`src/rtl/udp_payload_gen.sv`:
```
// Parametrised UDP payload source for the 32-bit send_top application interface.
// Generates packets of runtime length in incrementing, LFSR or fixed patterns with valid/ready.
module udp_payload_gen #(
  parameter int unsigned MAX_LEN_BYTES = 1024,
  parameter logic [31:0] LFSR_SEED     = 32'hFFFFFFFF,
  parameter int unsigned GAP_W         = 16
) (
  input  logic             clk_32,
  input  logic             reset_32,
  input  logic             enable,
  input  logic [1:0]       cfg_mode,
  input  logic [15:0]      cfg_len_bytes,
  input  logic [15:0]      cfg_pkt_count,
  input  logic [GAP_W-1:0] cfg_gap,
  input  logic [31:0]      cfg_pattern,
  input  logic             cfg_insert_error,
  output logic [31:0]      udp_from_app_data,
  output logic [3:0]       udp_from_app_keep,
  output logic             udp_from_app_valid,
  output logic             udp_from_app_last,
  input  logic             udp_to_app_ready,
  output logic [15:0]      data_from_app_length,
  output logic             busy,
  output logic             done,
  output logic [31:0]      pkt_sent,
  output logic             gen_active_flash
);

  localparam logic [15:0] MaxLen = 16'(MAX_LEN_BYTES);

  typedef enum logic [2:0] {StIdle, StLoad, StSend, StGap, StHold} state_e;

  state_e           state_q, state_d;
  logic [1:0]       tail_q, tail_d, mode_q, mode_d;
  logic [15:0]      words_q, words_d, count_q, count_d, k_q, k_d, seq_q, seq_d;
  logic [31:0]      pattern_q, pattern_d, lfsr_q, lfsr_d;
  logic             err_q, err_d;
  logic [GAP_W-1:0] gap_len_q, gap_len_d, gap_cnt_q, gap_cnt_d;
  logic [31:0]      data_q, data_d, pkt_sent_q, pkt_sent_d;
  logic [3:0]       keep_q, keep_d;
  logic             valid_q, valid_d, last_q, last_d, busy_q, done_q, done_d;
  logic             flash_q, flash_d;
  logic [15:0]      length_q, length_d;

  logic [15:0] len_clamp, words_clamp;
  logic [31:0] lfsr_step;

  assign len_clamp   = (cfg_len_bytes == 16'd0) ? 16'd1 :
                       (cfg_len_bytes > MaxLen) ? MaxLen : cfg_len_bytes;
  assign words_clamp = (len_clamp + 16'd3) >> 2;
  // Galois step: x^32 + x^22 + x^2 + x + 1, msb feeds back into bit 0.
  assign lfsr_step   = {lfsr_q[30:0], 1'b0} ^ (lfsr_q[31] ? 32'h0040_0007 : 32'h0);

  // Next beat to present: beat 0 of a new packet in LOAD, beat k+1 otherwise.
  logic [1:0]  b_mode, b_tail;
  logic [31:0] b_pat, b_lfsr, b_raw, b_data;
  logic        b_err, b_last;
  logic [15:0] b_words, b_k;
  logic [3:0]  b_keep;

  always_comb begin
    b_mode  = mode_q;
    b_tail  = tail_q;
    b_pat   = pattern_q;
    b_err   = err_q;
    b_words = words_q;
    b_k     = k_q + 16'd1;
    b_lfsr  = lfsr_step;
    if (state_q == StLoad) begin
      b_mode  = cfg_mode;
      b_tail  = len_clamp[1:0];
      b_pat   = cfg_pattern;
      b_err   = cfg_insert_error;
      b_words = words_clamp;
      b_k     = 16'd0;
      b_lfsr  = lfsr_q;
    end
    b_last = (b_k == b_words - 16'd1);
    b_keep = 4'hF;
    if (b_last) begin
      case (b_tail)
        2'd1:    b_keep = 4'b1000;
        2'd2:    b_keep = 4'b1100;
        2'd3:    b_keep = 4'b1110;
        default: b_keep = 4'b1111;
      endcase
    end
    case (b_mode)
      2'd1:    b_raw = b_lfsr;
      2'd2:    b_raw = b_pat;
      default: b_raw = {seq_q, b_k};
    endcase
    b_data = b_raw & {{8{b_keep[3]}}, {8{b_keep[2]}}, {8{b_keep[1]}}, {8{b_keep[0]}}};
    if (b_last && b_err) b_data[24] = ~b_data[24];
  end

  always_comb begin
    logic exit_eval;
    exit_eval  = 1'b0;
    state_d    = state_q;
    tail_d     = tail_q;
    mode_d     = mode_q;
    words_d    = words_q;
    count_d    = count_q;
    k_d        = k_q;
    seq_d      = seq_q;
    pattern_d  = pattern_q;
    lfsr_d     = lfsr_q;
    err_d      = err_q;
    gap_len_d  = gap_len_q;
    gap_cnt_d  = gap_cnt_q;
    data_d     = data_q;
    keep_d     = keep_q;
    valid_d    = valid_q;
    last_d     = last_q;
    length_d   = length_q;
    done_d     = 1'b0;
    pkt_sent_d = pkt_sent_q;
    flash_d    = flash_q;
    case (state_q)
      StIdle: begin
        if (enable) begin
          state_d = StLoad;
          seq_d   = 16'd0;
          lfsr_d  = LFSR_SEED;
        end
      end
      StLoad: begin
        tail_d    = len_clamp[1:0];
        words_d   = words_clamp;
        mode_d    = cfg_mode;
        pattern_d = cfg_pattern;
        err_d     = cfg_insert_error;
        gap_len_d = cfg_gap;
        count_d   = cfg_pkt_count;
        length_d  = len_clamp;
        k_d       = 16'd0;
        valid_d   = 1'b1;
        data_d    = b_data;
        keep_d    = b_keep;
        last_d    = b_last;
        state_d   = StSend;
      end
      StSend: begin
        if (valid_q && udp_to_app_ready) begin
          if (mode_q == 2'd1) lfsr_d = lfsr_step;
          if (last_q) begin
            pkt_sent_d = pkt_sent_q + 32'd1;
            flash_d    = ~flash_q;
            seq_d      = seq_q + 16'd1;
            valid_d    = 1'b0;
            data_d     = 32'd0;
            keep_d     = 4'd0;
            last_d     = 1'b0;
            if (gap_len_q != '0) begin
              state_d   = StGap;
              gap_cnt_d = gap_len_q;
            end else begin
              exit_eval = 1'b1;
            end
          end else begin
            k_d    = k_q + 16'd1;
            data_d = b_data;
            keep_d = b_keep;
            last_d = b_last;
          end
        end
      end
      StGap: begin
        if (gap_cnt_q == GAP_W'(1)) exit_eval = 1'b1;
        else gap_cnt_d = gap_cnt_q - GAP_W'(1);
      end
      StHold: begin
        if (!enable) state_d = StIdle;
      end
      default: state_d = StIdle;
    endcase
    if (exit_eval) begin
      if (count_q != 16'd0 && seq_d == count_q) begin
        done_d  = 1'b1;
        state_d = StHold;
      end else if (enable) begin
        state_d = StLoad;
      end else begin
        state_d = StIdle;
      end
    end
  end

  always_ff @(posedge clk_32 or posedge reset_32) begin
    if (reset_32) begin
      state_q    <= StIdle;
      tail_q     <= 2'd0;
      mode_q     <= 2'd0;
      words_q    <= 16'd0;
      count_q    <= 16'd0;
      k_q        <= 16'd0;
      seq_q      <= 16'd0;
      pattern_q  <= 32'd0;
      lfsr_q     <= LFSR_SEED;
      err_q      <= 1'b0;
      gap_len_q  <= '0;
      gap_cnt_q  <= '0;
      data_q     <= 32'd0;
      keep_q     <= 4'd0;
      valid_q    <= 1'b0;
      last_q     <= 1'b0;
      length_q   <= 16'd0;
      busy_q     <= 1'b0;
      done_q     <= 1'b0;
      pkt_sent_q <= 32'd0;
      flash_q    <= 1'b0;
    end else begin
      state_q    <= state_d;
      tail_q     <= tail_d;
      mode_q     <= mode_d;
      words_q    <= words_d;
      count_q    <= count_d;
      k_q        <= k_d;
      seq_q      <= seq_d;
      pattern_q  <= pattern_d;
      lfsr_q     <= lfsr_d;
      err_q      <= err_d;
      gap_len_q  <= gap_len_d;
      gap_cnt_q  <= gap_cnt_d;
      data_q     <= data_d;
      keep_q     <= keep_d;
      valid_q    <= valid_d;
      last_q     <= last_d;
      length_q   <= length_d;
      busy_q     <= (state_d != StIdle);
      done_q     <= done_d;
      pkt_sent_q <= pkt_sent_d;
      flash_q    <= flash_d;
    end
  end

  assign udp_from_app_data    = data_q;
  assign udp_from_app_keep    = keep_q;
  assign udp_from_app_valid   = valid_q;
  assign udp_from_app_last    = last_q;
  assign data_from_app_length = length_q;
  assign busy                 = busy_q;
  assign done                 = done_q;
  assign pkt_sent             = pkt_sent_q;
  assign gen_active_flash     = flash_q;

endmodule

```
`config.mk`:
```
export PLATFORM = ihp-sg13g2
export DESIGN_NAME = udp_payload_gen
export DESIGN_NICKNAME = d
export VERILOG_FILES = /design/src/rtl/udp_payload_gen.sv
export SDC_FILE = /design/constraint.sdc
export NUM_CORES = 1
export LEC_CHECK = 0
export BUFFER_PORTS_ARGS = -buffer_cell sg13g2_buf_4
export CORE_ASPECT_RATIO = 2
export CORE_MARGIN = 20
export CORE_UTILIZATION = 50
export DETAILED_ROUTE_END_ITERATION = 12
export GPL_TIMING_DRIVEN = 0
export MAX_ROUTING_LAYER = Metal4
export PLACE_DENSITY = 0.72
export SLEW_MARGIN = 0
export SYNTH_ARGS = -nofsm -noshare
export SYNTH_HDL_FRONTEND = slang
export SYNTH_SLANG_ARGS = --single-unit
```
`constraint.sdc`:
```
create_clock -name clk_32 -period 6.55 [get_ports clk_32]
set_input_delay 0.9825 -clock clk_32 [delete_from_list [all_inputs] [get_ports clk_32]]
set_output_delay 0.9825 -clock clk_32 [all_outputs]
set_load 0.1 [all_outputs]
```
==> results of run 1 <==
## registers in the layout (all words and copies together), names as in the netlist
signal,cells
data_from_app_length,11
count_q,16
pattern_q,32
busy,1
gap_len_q,16
k_q,16
state_q,3
udp_from_app_valid,1
done,1
words_q,16
err_q,1
gap_cnt_q,16
seq_q,16
gen_active_flash,1
lfsr_q,32
tail_q,2
pkt_sent,32
udp_from_app_data,32
mode_q,2
udp_from_app_keep,4
udp_from_app_last,1
## logic make-up after synthesis
group,synth area share [%]
compound gates,12.5
xor+xnor,5.11
mux,7.13
buf+inv,6.10
other cells,0.0294
simple gates,19.1
flops,50.0
## through the flow
step | hold WS [ns] | power, W | setup TNS, ns | std cells | cell area [µm²]
final | 0.280 | 0.00572 | 0 | 1794 | 29800
after global routing | 0.289 | 0.00591 | 0 | 1794 | 29800
after CTS | 0.272 | 0.00571 | 0 | 1794 | 29800
after detailed placement | 0.278 | 0.00433 | 0 | 1752 | 27900
after global placement | 0.271 | 0.00428 | -147.49 | 1637 | 27100
after floorplan | 0.265 | 0.00383 | 0 | 1475 | 24700
## power breakdown
part           switching [W]  total [W]  internal [W]
combinational        0.00104    0.00157      0.000532
sequential          0.000166    0.00276       0.00260
clock               0.000469    0.00138      0.000913
## cell usage in the layout, fill, tap and decap left out, drive strengths merged
cell	netlist	final
and3	6	6
or4	11	11
or3	5	5
nand3b	6	6
nor2b	11	11
and4	11	11
and2	27	27
xor2	28	28
a21o	31	31
nor3	39	39
a22oi	40	40
nand2	145	145
nor4	25	25
xnor2	59	59
nor2	80	80
or2	8	8
a21oi	54	54
tielo	1	5
o21ai	179	179
nand4	43	43
dfrbpq	252	252
nand2b	21	21
buf	125	443
mux2	97	97
inv	79	80
a221oi	10	10
nand3	78	78
## path summary, 6_finish.rpt
path | endpoint | slack (ns) | depth (start not counted)
setup / recovery | count_q[2]$_DFFE_PP0P_ | 2.95 | 18
hold / removal | lfsr_q[24]$_DFFE_PP1P_ | 0.28 | 2
setup reg to reg | count_q[2]$_DFFE_PP0P_ | 2.95 | 18
hold reg to reg | lfsr_q[24]$_DFFE_PP1P_ | 0.28 | 2
max in group asynchronous | lfsr_q[5]$_DFFE_PP1P_ | 4.36 | 7
min in group asynchronous | udp_from_app_last$_DFFE_PP0P_ | 1.31 | 4
## area by class of cell
| cell class | count | area (µm²) | area share (%) |
|---|---|---|---|
| Inverter | 79 | 430 | 1.44 |
| Clock buffer | 41 | 1860 | 6.24 |
| Sequential cell | 252 | 12300 | 41.4 |
| Timing Repair Buffer | 277 | 3190 | 10.7 |
| Multi-Input combinational cell | 1014 | 10800 | 36.4 |
| Clock inverter | 1 | 10.9 | 0.0365 |
| Tie cell | 5 | 36.3 | 0.122 |
| Buffer | 125 | 1080 | 3.62 |
## metal layers
layer	global-route usage, %	share of wire (%)	up-vias
Metal1	-	-	5954
Metal2	30.7	52	5830
Metal3	15.4	40	582
Metal4	1.14	8.4	0
Metal5	-	0	-
## worst register-to-register path: cells and delay by family (launching register included)
kind / cells / stage delay (ns)
flip-flops: 1 / 0.18
multiplexers: 1 / 0.22
buffers and inverters: 16 / 3.00
AND/OR/NAND/NOR: 1 / 0.07
==> out/qor.yml, run 1 <==
routing:
  route.layer.metal2.wl_um: 31500
  metal4_length_um: 5120
  drt-pass1-iter-count: 4
  metal3WireLength_um: 24200
  detailroute.via_count: 12400
  routed_via_density: 6.89
  antenna_violating_nets_post_route: 0
  drt_iter0_markers: 960
  post-route-drc-count: 0
  route.final.wire_length_um: 60800
  wl_per_cell_um: 33.9
synthesis:
  synth_top_cell_by_area: "dfrbpq_1"
  synthTopCellsByArea: "dfrbpq_1 (50%), mux2_1 (7.1%), o21ai_1 (6.6%)"
  synth_top_cell_area_share_pct: 50.0
  synth-seq-area-share_pct: 50.0
  yosysUniqueCellTypes: 36
  synthesis.area_um2: 24700
  post-synth-top-count-cell: "dfrbpq_1"
  post_synthesis_mean_instance_area_um2: 16.8
  postSynthCellCount: 1471
  ys.warnings.count: 1
  synth_seq_cells: 252
  synth_top_flop_cell: "dfrbpq_1"
  synth_top_cells_by_count: "dfrbpq_1 (252), o21ai_1 (179), nand2_1 (144)"
cts:
  cts_hold_buf: 0
  post_cts_resized: 0
  cts_made_buffers: 41
  numClockSinks: 252
  clock_tree_from_tritoncts: "built"
  ctsLongestPathBuffers: 3
  cts_setup_buffers: 0
  htree_levels: 3
  clkSlewWorstSetupHoldPaths_ns: 0.02
  cts_root_buf: "buf_16"
  insertion_delay_ns: 0.26
setup_path:
  cp.arrival_ns: 3.74
  cp_common_cell: "buf_1"
  cp_max_fo: 8
  endpoint_kind: "register"
  cpMaxStageDelayCell: "buf_1"
  critical_path_buf_inv_count: 16
  worst_setup_path_start_kind: "register"
  cp_slowest_stage_delay_ns: 0.30
  reg2reg_from: "state_q[0]$_DFF_PP0_"
  worst_path_dominant_cell_family: "buffers and inverters"
  path_cells: "buf_8 > buf_1 > nand3_1 > buf_1 > buf_1 > buf_2 > buf_1 > buf_2 > buf_1 > buf_2 > buf_1 > buf_1 > buf_1 > buf_1 > buf_1 > buf_1 > buf_1 > mux2_1"
  timing_worst_setup_path_type: "reg -> reg"
  critPathLaunch: "state_q[0]$_DFF_PP0_"
  crit_required_ns: 6.69
placement:
  gp_congestion: 0.674
  worst_slack_after_detailed_placement_ns: 2.87
  port-buffer-count: 162
  hpwlAfterDp_um: 48900
layout:
  nFillCells: 2448
  antenna_cells: 0
  synthToLayoutAreaGrowth_pct: 20.6
  drive_above_1_share_pct: 14.4
  finished_core_util_pct: 61.2
  design.final.nets: 1882
global_routing:
  grt_first_pass_wirelength_um: 90600
  track_usage_pct: 15.7
  first_global_vias: 12100
  antenna_violations_before_repair: 0
  grt_start_max_net_pins: 9
  globalRoute.totalOverflow: 0
run_status:
  outcome: "complete, no violations"
floorplanning:
  die_area_um2: 69900
  standard_cell_rows: 82
  die_h_um: 354
  tapCellCount: 0
  fp.coreArea_um2: 48700
  initial_utilization_pct: 50.8
  die_w_um: 197
  design.portCount: 176
timing:
  slew_viol_final: 0
  finalHoldViolCount: 0
  achievable-frequency_mhz: 278
  period_share_pct: 55.0
  unrepaired_setup_endpoints_after_global_routing: "no"
  worst_slew_margin_rel_pct: 81.3
  worst_slew_pin_slew_ns: 0.470
  finalSetupViolations: 0
  fin_skew_ns: 0.00562
  drv_fanout: 0
  setup_slack_ns: 2.95
  final_period_minus_worst_setup_slack_ns: 3.60
min_path:
  min_path_type: "reg -> reg"
  holdCritStartpoint: "lfsr_q[23]$_DFFE_PP1P_"
pwr:
  power.static_leakage_nw: 1390
  max_rail_drop_vdd_mv: 7.34
  pwrdens_nw_per_um2: 192
job:
  max_cap_violations: 0
(Power assumes the default switching activity.)
==> run 2: changes to the inputs <==
--- a/config.mk
+++ b/config.mk
@@ -5,6 +5,7 @@
 export SDC_FILE = /design/constraint.sdc
 export NUM_CORES = 1
 export LEC_CHECK = 0
+export ABC_AREA = 1
 export BUFFER_PORTS_ARGS = -buffer_cell sg13g2_buf_4
 export CORE_ASPECT_RATIO = 2
 export CORE_MARGIN = 20
@@ -12,7 +13,7 @@
 export DETAILED_ROUTE_END_ITERATION = 12
 export GPL_TIMING_DRIVEN = 0
 export MAX_ROUTING_LAYER = Metal4
-export PLACE_DENSITY = 0.72
+export PLACE_DENSITY = 0.75
 export SLEW_MARGIN = 0
 export SYNTH_ARGS = -nofsm -noshare
 export SYNTH_HDL_FRONTEND = slang
==> constraint.sdc (replaced) <==
create_clock -name clk_32 -period 3.1 [get_ports clk_32]
set_input_delay 0.465 -clock clk_32 [delete_from_list [all_inputs] [get_ports clk_32]]
set_output_delay 0.465 -clock clk_32 [all_outputs]
set_load 0.1 [all_outputs]
==> run 2 against run 1 <==
Net effect: the run now ends with setup timing unresolved; final area decreased by 0.78%; power increased by 110%; area after synthesis decreased by 4.3%; worst setup slack got worse by 3.0 ns; clock power increased by 110%; sequential power increased by 110%; combinational power increased by 110%; sequential share of layout area increased by 0.33 points; critical endpoint is now udp_from_app_data[15]$_DFFE_PP0P_; largest power group unchanged.
==> out/qor.yml, run 2 <==
setup_path:
  worst_setup_path_start_kind: "primary input"  # was register
  register_to_register_path_setup_slack_ns: 0.09  # was 2.95 ns
  cp_max_fo: 7  # was 8
  cpMaxStageDelayCell: "nand3_1"  # was buf_1
  timing.rr.end: "udp_from_app_data[15]$_DFFE_PP0P_"  # was count_q[2]$_DFFE_PP0P_
  reg2reg_from: "state_q[0]$_DFF_PP0_"  # unchanged
  worstRegToRegCells: 29  # was 18
  crit_required_ns: 3.23  # was 6.69 ns
  cp.arrival_ns: 3.28  # was 3.74 ns
  endpoint_kind: "register"  # unchanged
  cp_slowest_stage_delay_ns: 0.14  # was 0.30 ns
  timing_worst_setup_path_type: "in -> reg"  # was reg -> reg
timing:
  slew_viol_final: 0  # unchanged
  timing.setup.tns_ns: -0.773  # was 0 ns
  fin_skew_ns: 0.00479  # was 0.00562 ns
  worst_slew_margin_rel_pct: 88.2  # was 81.3%
  setup_slack_ns: -0.0483  # was 2.95 ns
  period_share_pct: 102
  finalSetupViolations: 24  # was 0
  worst_slew_pin_slew_ns: 0.295  # was 0.470 ns
  finalHoldViolCount: 0  # unchanged
  achievable-frequency_mhz: 318
  unrepaired_setup_endpoints_after_global_routing: "yes"  # was no
  drv_fanout: 0  # unchanged
  final_period_minus_worst_setup_slack_ns: 3.15
synthesis:
  synth_top_cells_by_count: "nand2_1 (293), dfrbpq_1 (252), inv_1 (202)"  # was dfrbpq_1 (252), o21ai_1 (179), nand2_1 (144)
  yosysUniqueCellTypes: 34  # was 36
  synth_top_flop_cell: "dfrbpq_1"  # unchanged
  synth_top_cell_area_share_pct: 52.3  # was 50.0%
  post_synthesis_mean_instance_area_um2: 15.4  # was 16.8 µm²
  synth-seq-area-share_pct: 52.3  # was 50.0%
  synthTopCellsByArea: "dfrbpq_1 (52%), nand2_1 (9.0%), o21ai_1 (6.0%)"  # was dfrbpq_1 (50%), mux2_1 (7.1%), o21ai_1 (6.6%)
  postSynthCellCount: 1530  # was 1471
  synth_seq_cells: 252  # unchanged
  synthesis.area_um2: 23600  # was 24700 µm²
  post-synth-top-count-cell: "nand2_1"  # was dfrbpq_1
  ys.warnings.count: 1  # unchanged
  synth_top_cell_by_area: "dfrbpq_1"  # unchanged
pwr:
  power.static_leakage_nw: 1250  # was 1390 nW
  pwrdens_nw_per_um2: 410  # was 192 nW/µm²
  power_w: 0.0121  # was 0.00572 W
  max_rail_drop_vdd_mv: 5.80  # was 7.34 mV
cts:
  htree_levels: 3  # unchanged
  numClockSinks: 252  # unchanged
  cts_root_buf: "buf_16"  # unchanged
  clkSlewWorstSetupHoldPaths_ns: 0.02  # about the same
  insertion_delay_ns: 0.26  # about the same
  clock_tree_from_tritoncts: "built"  # unchanged
  cts_made_buffers: 41  # unchanged
  ctsLongestPathBuffers: 3  # unchanged
placement:
  hpwlAfterDp_um: 45100  # was 48900 µm
  gp_congestion: 0.655  # was 0.674
  port-buffer-count: 170  # was 162
  dp.cells: 1815  # was 1752
routing:
  route.final.wire_length_um: 56600  # was 60800 µm
  post-route-drc-count: 0  # unchanged
  routed_via_density: 6.24  # was 6.89
  antenna_violating_nets_post_route: 0  # unchanged
  drt_iter0_markers: 792  # was 960
  drt-pass1-iter-count: 5  # was 4
  metal4_length_um: 4050  # was 5120 µm
  metal3WireLength_um: 21900  # was 24200 µm
  detailroute.via_count: 11900  # was 12400
  route.layer.metal2.wl_um: 30700  # was 31500 µm
  highest-signal-layer: "Metal4"  # unchanged
  wl_per_cell_um: 29.7  # was 33.9 µm
run_status:
  violations_in_the_final_reports: "setup timing"
  outcome: "finished with violations"  # was complete, no violations
floorplanning:
  initial_utilization_pct: 51.0  # was 50.8%
  design.portCount: 176  # unchanged
  tapCellCount: 0  # unchanged
  die_area_um2: 67300  # was 69900 µm²
  fp.coreArea_um2: 46300  # was 48700 µm²
  die_w_um: 194  # was 197 µm
  die_h_um: 347  # was 354 µm
  standard_cell_rows: 80  # was 82
layout:
  finished_core_util_pct: 63.8  # was 61.2%
  most-common-layout-cells: "nand2_1 (283), dfrbpq_1 (251), inv_1 (197), buf_1 (191), buf_4 (181)"  # was dfrbpq_1 (252), buf_1 (207), o21ai_1 (179), buf_4 (169), nand2_1 (144)
  synthToLayoutAreaGrowth_pct: 25.1  # was 20.6%
  final_cells: 1904  # was 1794
  drive_above_1_share_pct: 17.4  # was 14.4%
  design.final.nets: 1992  # was 1882
  antenna_cells: 0  # unchanged
  final_common_cell: "nand2_1"  # was dfrbpq_1
min_path:
  timing.hold.worst_path_depth: 1  # was 2
  holdCritStartpoint: "words_q[15]$_DFF_PP0_"  # was lfsr_q[23]$_DFFE_PP1P_
  whs_endpoint: "words_q[15]$_DFF_PP0_"  # was lfsr_q[24]$_DFFE_PP1P_
  min_path_type: "reg -> reg"  # unchanged
global_routing:
  globalRoute.totalOverflow: 0  # unchanged
  antenna_violations_before_repair: 0  # unchanged
  first_global_vias: 11800  # was 12100
  grt_first_pass_wirelength_um: 84300  # was 90600 µm
  grt_start_max_net_pins: 9  # unchanged
  track_usage_pct: 15.1  # was 15.7%
job:
  max_cap_violations: 0  # unchanged
run 2: cell count changes after synthesis, sizes merged, moves of 12 or more:
cell	change
nand2	+164
inv	+127
buf	-54
mux2	-45
nor2	+44
and2	-24
a21o	-23
nand4	-22
o21ai	-22
nand3	+21
a22oi	-16
nor3	-13
xor2	-12
run 2: area by class of cell:
class / instances / area [µm²]
clock buffers: 41 / 1860
plain buffers: 70 / 680
inverters: 206 / 1140
repair buffers: 329 / 3880
fillers: 2315 / 16700
multi-input cells: 1000 / 9600
clock inverters: 1 / 10.9
flip-flops and latches: 252 / 12300
tie cells: 5 / 36.3
run 2: cell families (layout without fill, tap and decap cells):
kind of cell | count (synthesis) | after routing | synth area share, %
muxes | 52 | 52 | 3.99
other | 1 | 5 | 0.0307
buffers and inverters | 277 | 647 | 7.76
AOI/OAI and AO/OA | 237 | 237 | 9.43
and+or+nand+nor | 642 | 642 | 22.3
DFF | 252 | 252 | 52.3
xor gates and xnor gates | 69 | 69 | 4.24
run 2: layer usage:
metal   vias up  GRT usage, %
Metal5        -             -
Metal4        0         0.831
Metal3      488          15.1
Metal2     5487          29.3
Metal1     5908             -
run 2: how the worst max path moves through the flow:
stage / start / endpoint / slack, ns / cells past startpoint
after global placement: reset_32 / pkt_sent[31]$_DFFE_PP0P_ / -0.78 / 2
after detailed placement: cfg_len_bytes[9] / udp_from_app_data[20]$_DFFE_PP0P_ / -0.69 / 28
after global routing: cfg_len_bytes[1] / udp_from_app_data[8]$_DFFE_PP0P_ / -0.24 / 32
final: cfg_len_bytes[1] / udp_from_app_data[15]$_DFFE_PP0P_ / -0.05 / 31
after floorplan: cfg_len_bytes[12] / udp_from_app_data[0]$_DFFE_PP0P_ / 0.24 / 25
after CTS: state_q[1]$_DFF_PP0_ / busy$_DFF_PP0_ / 0.002 / 24
run 2: power by group:
| group | internal [W] | total, W | switching (W) |
|---|---|---|---|
| registers | 0.00552 | 0.00586 | 0.000342 |
| logic | 0.00109 | 0.00334 | 0.00225 |
| clock network | 0.00193 | 0.00291 | 0.000977 |
| total | 0.00854 | 0.0121 | 0.00357 |
run 2: repair_timing:
| item | CTS | global route |
|---|---|---|
| setup buffers | 28 | 26 |
| endpoints found under the setup margin | 54 | 60 |
| gates resized for setup | 30 | 53 |
| pin swaps | 17 | 32 |
| hold buffers | 0 | 0 |
run 2: metrics by stage:
stage	instance area, µm²	hold WS, ns	setup WS [ns]
after floorplan	23700	0.264	0.238
after global placement	26100	0.270	-0.780
after detailed placement	26900	0.278	-0.694
after CTS	29100	0.285	0.00150
after global routing	29600	0.293	-0.240
final	29600	0.287	-0.0483
run 2: worst max-delay path: cells and delay by family:
family | cells | cell delay [ns]
XOR/XNOR | 1 | 0.10
buffers and inverters | 9 | 0.84
AND/OR/NAND/NOR | 21 | 1.82
==> run 3: changes to the inputs <==
--- a/config.mk
+++ b/config.mk
@@ -6,14 +6,13 @@
 export NUM_CORES = 1
 export LEC_CHECK = 0
 export ABC_AREA = 1
-export BUFFER_PORTS_ARGS = -buffer_cell sg13g2_buf_4
 export CORE_ASPECT_RATIO = 2
 export CORE_MARGIN = 20
-export CORE_UTILIZATION = 50
+export CORE_UTILIZATION = 30
 export DETAILED_ROUTE_END_ITERATION = 12
+export DONT_BUFFER_PORTS = 1
 export GPL_TIMING_DRIVEN = 0
 export MAX_ROUTING_LAYER = Metal4
-export PLACE_DENSITY = 0.75
 export SLEW_MARGIN = 0
 export SYNTH_ARGS = -nofsm -noshare
 export SYNTH_HDL_FRONTEND = slang
==> run 3 against run 2 <==
Net effect: the run still ends with setup timing unresolved; sequential power up 16%; final cell count shrank 7.5%; core utilization is 29 points lower; clock power barely moved; global-route usage down 5.0 points; routed wire length is 4.6% higher; sequential cell count did not move; die area is 55% higher; via count decreased by 3.0%; first-iteration DRC count is 3.0% higher; critical path type unchanged; critical endpoint is now words_q[5]$_DFF_PP0_.
==> out/qor.yml, run 3 (synthesized netlist as in run 2, its figures left out) <==
run_status:
  outcome: "finished with violations"  # unchanged
  violations_in_the_final_reports: "setup timing"  # unchanged
routing:
  antenna_violating_nets_post_route: 0  # unchanged
  routed_via_density: 6.54  # was 6.24
  drt_iter0_markers: 816  # was 792
  post-route-drc-count: 0  # unchanged
  route.layer.metal2.wl_um: 31700  # was 30700 µm
  metal4_length_um: 4210  # was 4050 µm
  route.final.wire_length_um: 59200  # was 56600 µm
  metal3WireLength_um: 23300  # was 21900 µm
  wl_per_cell_um: 33.6  # was 29.7 µm
  detailroute.via_count: 11500  # was 11900
  drt-pass1-iter-count: 5  # unchanged
min_path:
  min_path_type: "reg -> reg"  # unchanged
  timing.hold.worst_path_depth: 1  # unchanged
  holdCritStartpoint: "words_q[15]$_DFF_PP0_"  # unchanged
  whs_endpoint: "words_q[15]$_DFF_PP0_"  # unchanged
floorplanning:
  die_h_um: 437  # was 347 µm
  initial_utilization_pct: 30.3  # was 51.0%
  standard_cell_rows: 104  # was 80
  die_area_um2: 104000  # was 67300 µm²
  die_w_um: 238  # was 194 µm
  design.portCount: 176  # unchanged
  fp.coreArea_um2: 77900  # was 46300 µm²
  tapCellCount: 0  # unchanged
layout:
  design.final.nets: 1850  # was 1992
  drive_above_1_share_pct: 11.0  # was 17.4%
  synthToLayoutAreaGrowth_pct: 15.8  # was 25.1%
  final_design_area_no_fill_um2: 27400  # was 29600 µm²
  final_common_cell: "nand2_1"  # unchanged
  most-common-layout-cells: "nand2_1 (275), dfrbpq_1 (244), buf_1 (215), inv_1 (197), o21ai_1 (157)"  # was nand2_1 (283), dfrbpq_1 (251), inv_1 (197), buf_1 (191), buf_4 (181)
  antenna_cells: 0  # unchanged
cts:
  htree_levels: 3  # unchanged
  insertion_delay_ns: 0.26  # about the same
  numClockSinks: 252  # unchanged
  cts_root_buf: "buf_16"  # unchanged
  ctsLongestPathBuffers: 3  # unchanged
  clock_tree_from_tritoncts: "built"  # unchanged
  clkSlewWorstSetupHoldPaths_ns: 0.02  # about the same
  cts_hold_buf: 0  # unchanged
  cts_made_buffers: 41  # unchanged
setup_path:
  reg2reg_from: "pkt_sent[0]$_DFFE_PP0P_"  # was state_q[0]$_DFF_PP0_
  cp_max_fo: 6  # was 7
  cpMaxStageDelayCell: "buf_4"  # was nand3_1
  cp_common_cell: "buf_1"
  crit_required_ns: 3.24  # was 3.23 ns
  register_to_register_path_setup_slack_ns: 0.17  # was 0.09 ns
  cp_slowest_stage_delay_ns: 0.12  # was 0.14 ns
  cp.arrival_ns: 3.29  # was 3.28 ns
  timing.rr.end: "pkt_sent[26]$_DFFE_PP0P_"  # was udp_from_app_data[15]$_DFFE_PP0P_
  worstRegToRegCells: 23  # was 29
  endpoint_kind: "register"  # unchanged
  worst_setup_path_start_kind: "primary input"  # unchanged
  timing_worst_setup_path_type: "in -> reg"  # unchanged
timing:
  finalHoldViolCount: 0  # unchanged
  final_period_minus_worst_setup_slack_ns: 3.15  # about the same
  period_share_pct: 102  # about the same
  worst_slew_margin_rel_pct: 79.5  # was 88.2%
  drv_fanout: 0  # unchanged
  slew_viol_final: 0  # unchanged
  setup_slack_ns: -0.0493  # was -0.0483 ns
  worst_slew_pin_slew_ns: 0.513  # was 0.295 ns
  achievable-frequency_mhz: 318  # about the same
  hold_slack_ns: 0.281  # was 0.287 ns
  fin_skew_ns: 0.00845  # was 0.00479 ns
  unrepaired_setup_endpoints_after_global_routing: "yes"  # unchanged
  finalSetupViolations: 1  # was 24
global_routing:
  track_usage_pct: 10.1  # was 15.1%
  antenna_violations_before_repair: 0  # unchanged
  first_global_vias: 10900  # was 11800
  globalRoute.totalOverflow: 0  # unchanged
  grt_first_pass_wirelength_um: 84500  # was 84300 µm
  grtUsagemetal2_pct: 19.3  # was 29.3%
  top_usage_layer: "Metal2"  # unchanged
  grt_start_max_net_pins: 9  # unchanged
  grt.metal3_usage_pct: 10.1  # was 15.1%
  use_metal4_pct: 0.768  # was 0.831%
placement:
  detailed_place.area_um2: 24400  # was 26900 µm²
  gp_congestion: 0.670  # was 0.655
  port-buffer-count: 0  # was 170
  hpwlAfterDp_um: 47000  # was 45100 µm
pwr:
  pwrdens_nw_per_um2: 431  # was 410 nW/µm²
  max_rail_drop_vdd_mv: 7.17  # was 5.80 mV
  power.static_leakage_nw: 3310  # was 1250 nW
job:
  max_cap_violations: 0  # unchanged
[run 3: cell types whose count changed in the layout (fill, tap and decap cells not counted), moves of 7 or more]
cell	previous run	this run
buf_1	191	215
dfrbpq_1	251	244
buf_4	181	14
nand2_2	26	34
nor2_2	28	36
nand2_1	283	275
dfrbpq_2	1	8
nor2_1	96	88
[run 3: layout make-up]
| class | count | area (µm²) |
|---|---|---|
| plain buffers | 70 | 680 |
| tie cells | 5 | 36.3 |
| repair buffers | 187 | 1570 |
| clock buffers | 41 | 1860 |
| multi-input cells | 1000 | 9710 |
| inverters | 206 | 1140 |
| fillers | 4949 | 50600 |
| flip-flops and latches | 252 | 12400 |
| clock inverters | 1 | 10.9 |
[run 3: per-stage QoR]
step | util [%] | TNS, ns | instances | setup WS, ns | total power, W
finish | 35.1 | -0.0493 | 1762 | -0.0493 | 0.0118
global route | 35.1 | -1.11 | 1762 | -0.230 | 0.0123
CTS | 34.2 | 0 | 1706 | 0.00325 | 0.0118
detailed placement | 31.4 | -31.02 | 1643 | -0.701 | 0.00881
global placement | 30.4 | -150.71 | 1534 | -0.726 | 0.00870
floorplan | - | 0 | 1534 | 0.238 | 0.00807
[run 3: how the worst max path moves through the flow]
stage,from,slack [ns],to,cells after the start
2_1_floorplan,cfg_len_bytes[12],0.24,udp_from_app_data[0]$_DFFE_PP0P_,25
3_3_place_gp,reset_32,-0.73,pattern_q[12]$_DFF_PP0_,1
3_5_place_dp,udp_from_app_valid$_DFFE_PP0P_,-0.70,busy$_DFF_PP0_,20
4_1_cts,state_q[2]$_DFF_PP0_,0.003,busy$_DFF_PP0_,23
5_1_grt,cfg_len_bytes[0],-0.23,words_q[5]$_DFF_PP0_,38
6_report,cfg_len_bytes[7],-0.05,words_q[5]$_DFF_PP0_,38
[run 3: metal layers]
layer / vias up / part of all wire, %
Metal5: - / 0
Metal4: 0 / 7.1
Metal3: 476 / 39
Metal2: 5418 / 54
Metal1: 5631 / -
[run 3: power breakdown]
part	internal [W]	switching, W
sequential	0.00553	0.00125
combinational	0.000804	0.00127
clock	0.00193	0.00101
[run 3: critical path: cells and delay by family]
kind                   cells  cell delay, ns
buffers and inverters     27            1.94
and+or+nand+nor           11            0.87
[run 3: what timing repair did]
| item | 4_1_cts | 5_1_grt |
|---|---|---|
| setup buffers | 21 | 59 |
| gates resized for setup | 51 | 60 |
| endpoints found under the hold margin | 0 | 0 |
| pin swaps | 18 | 40 |
| endpoints found under the setup margin | 82 | 56 |
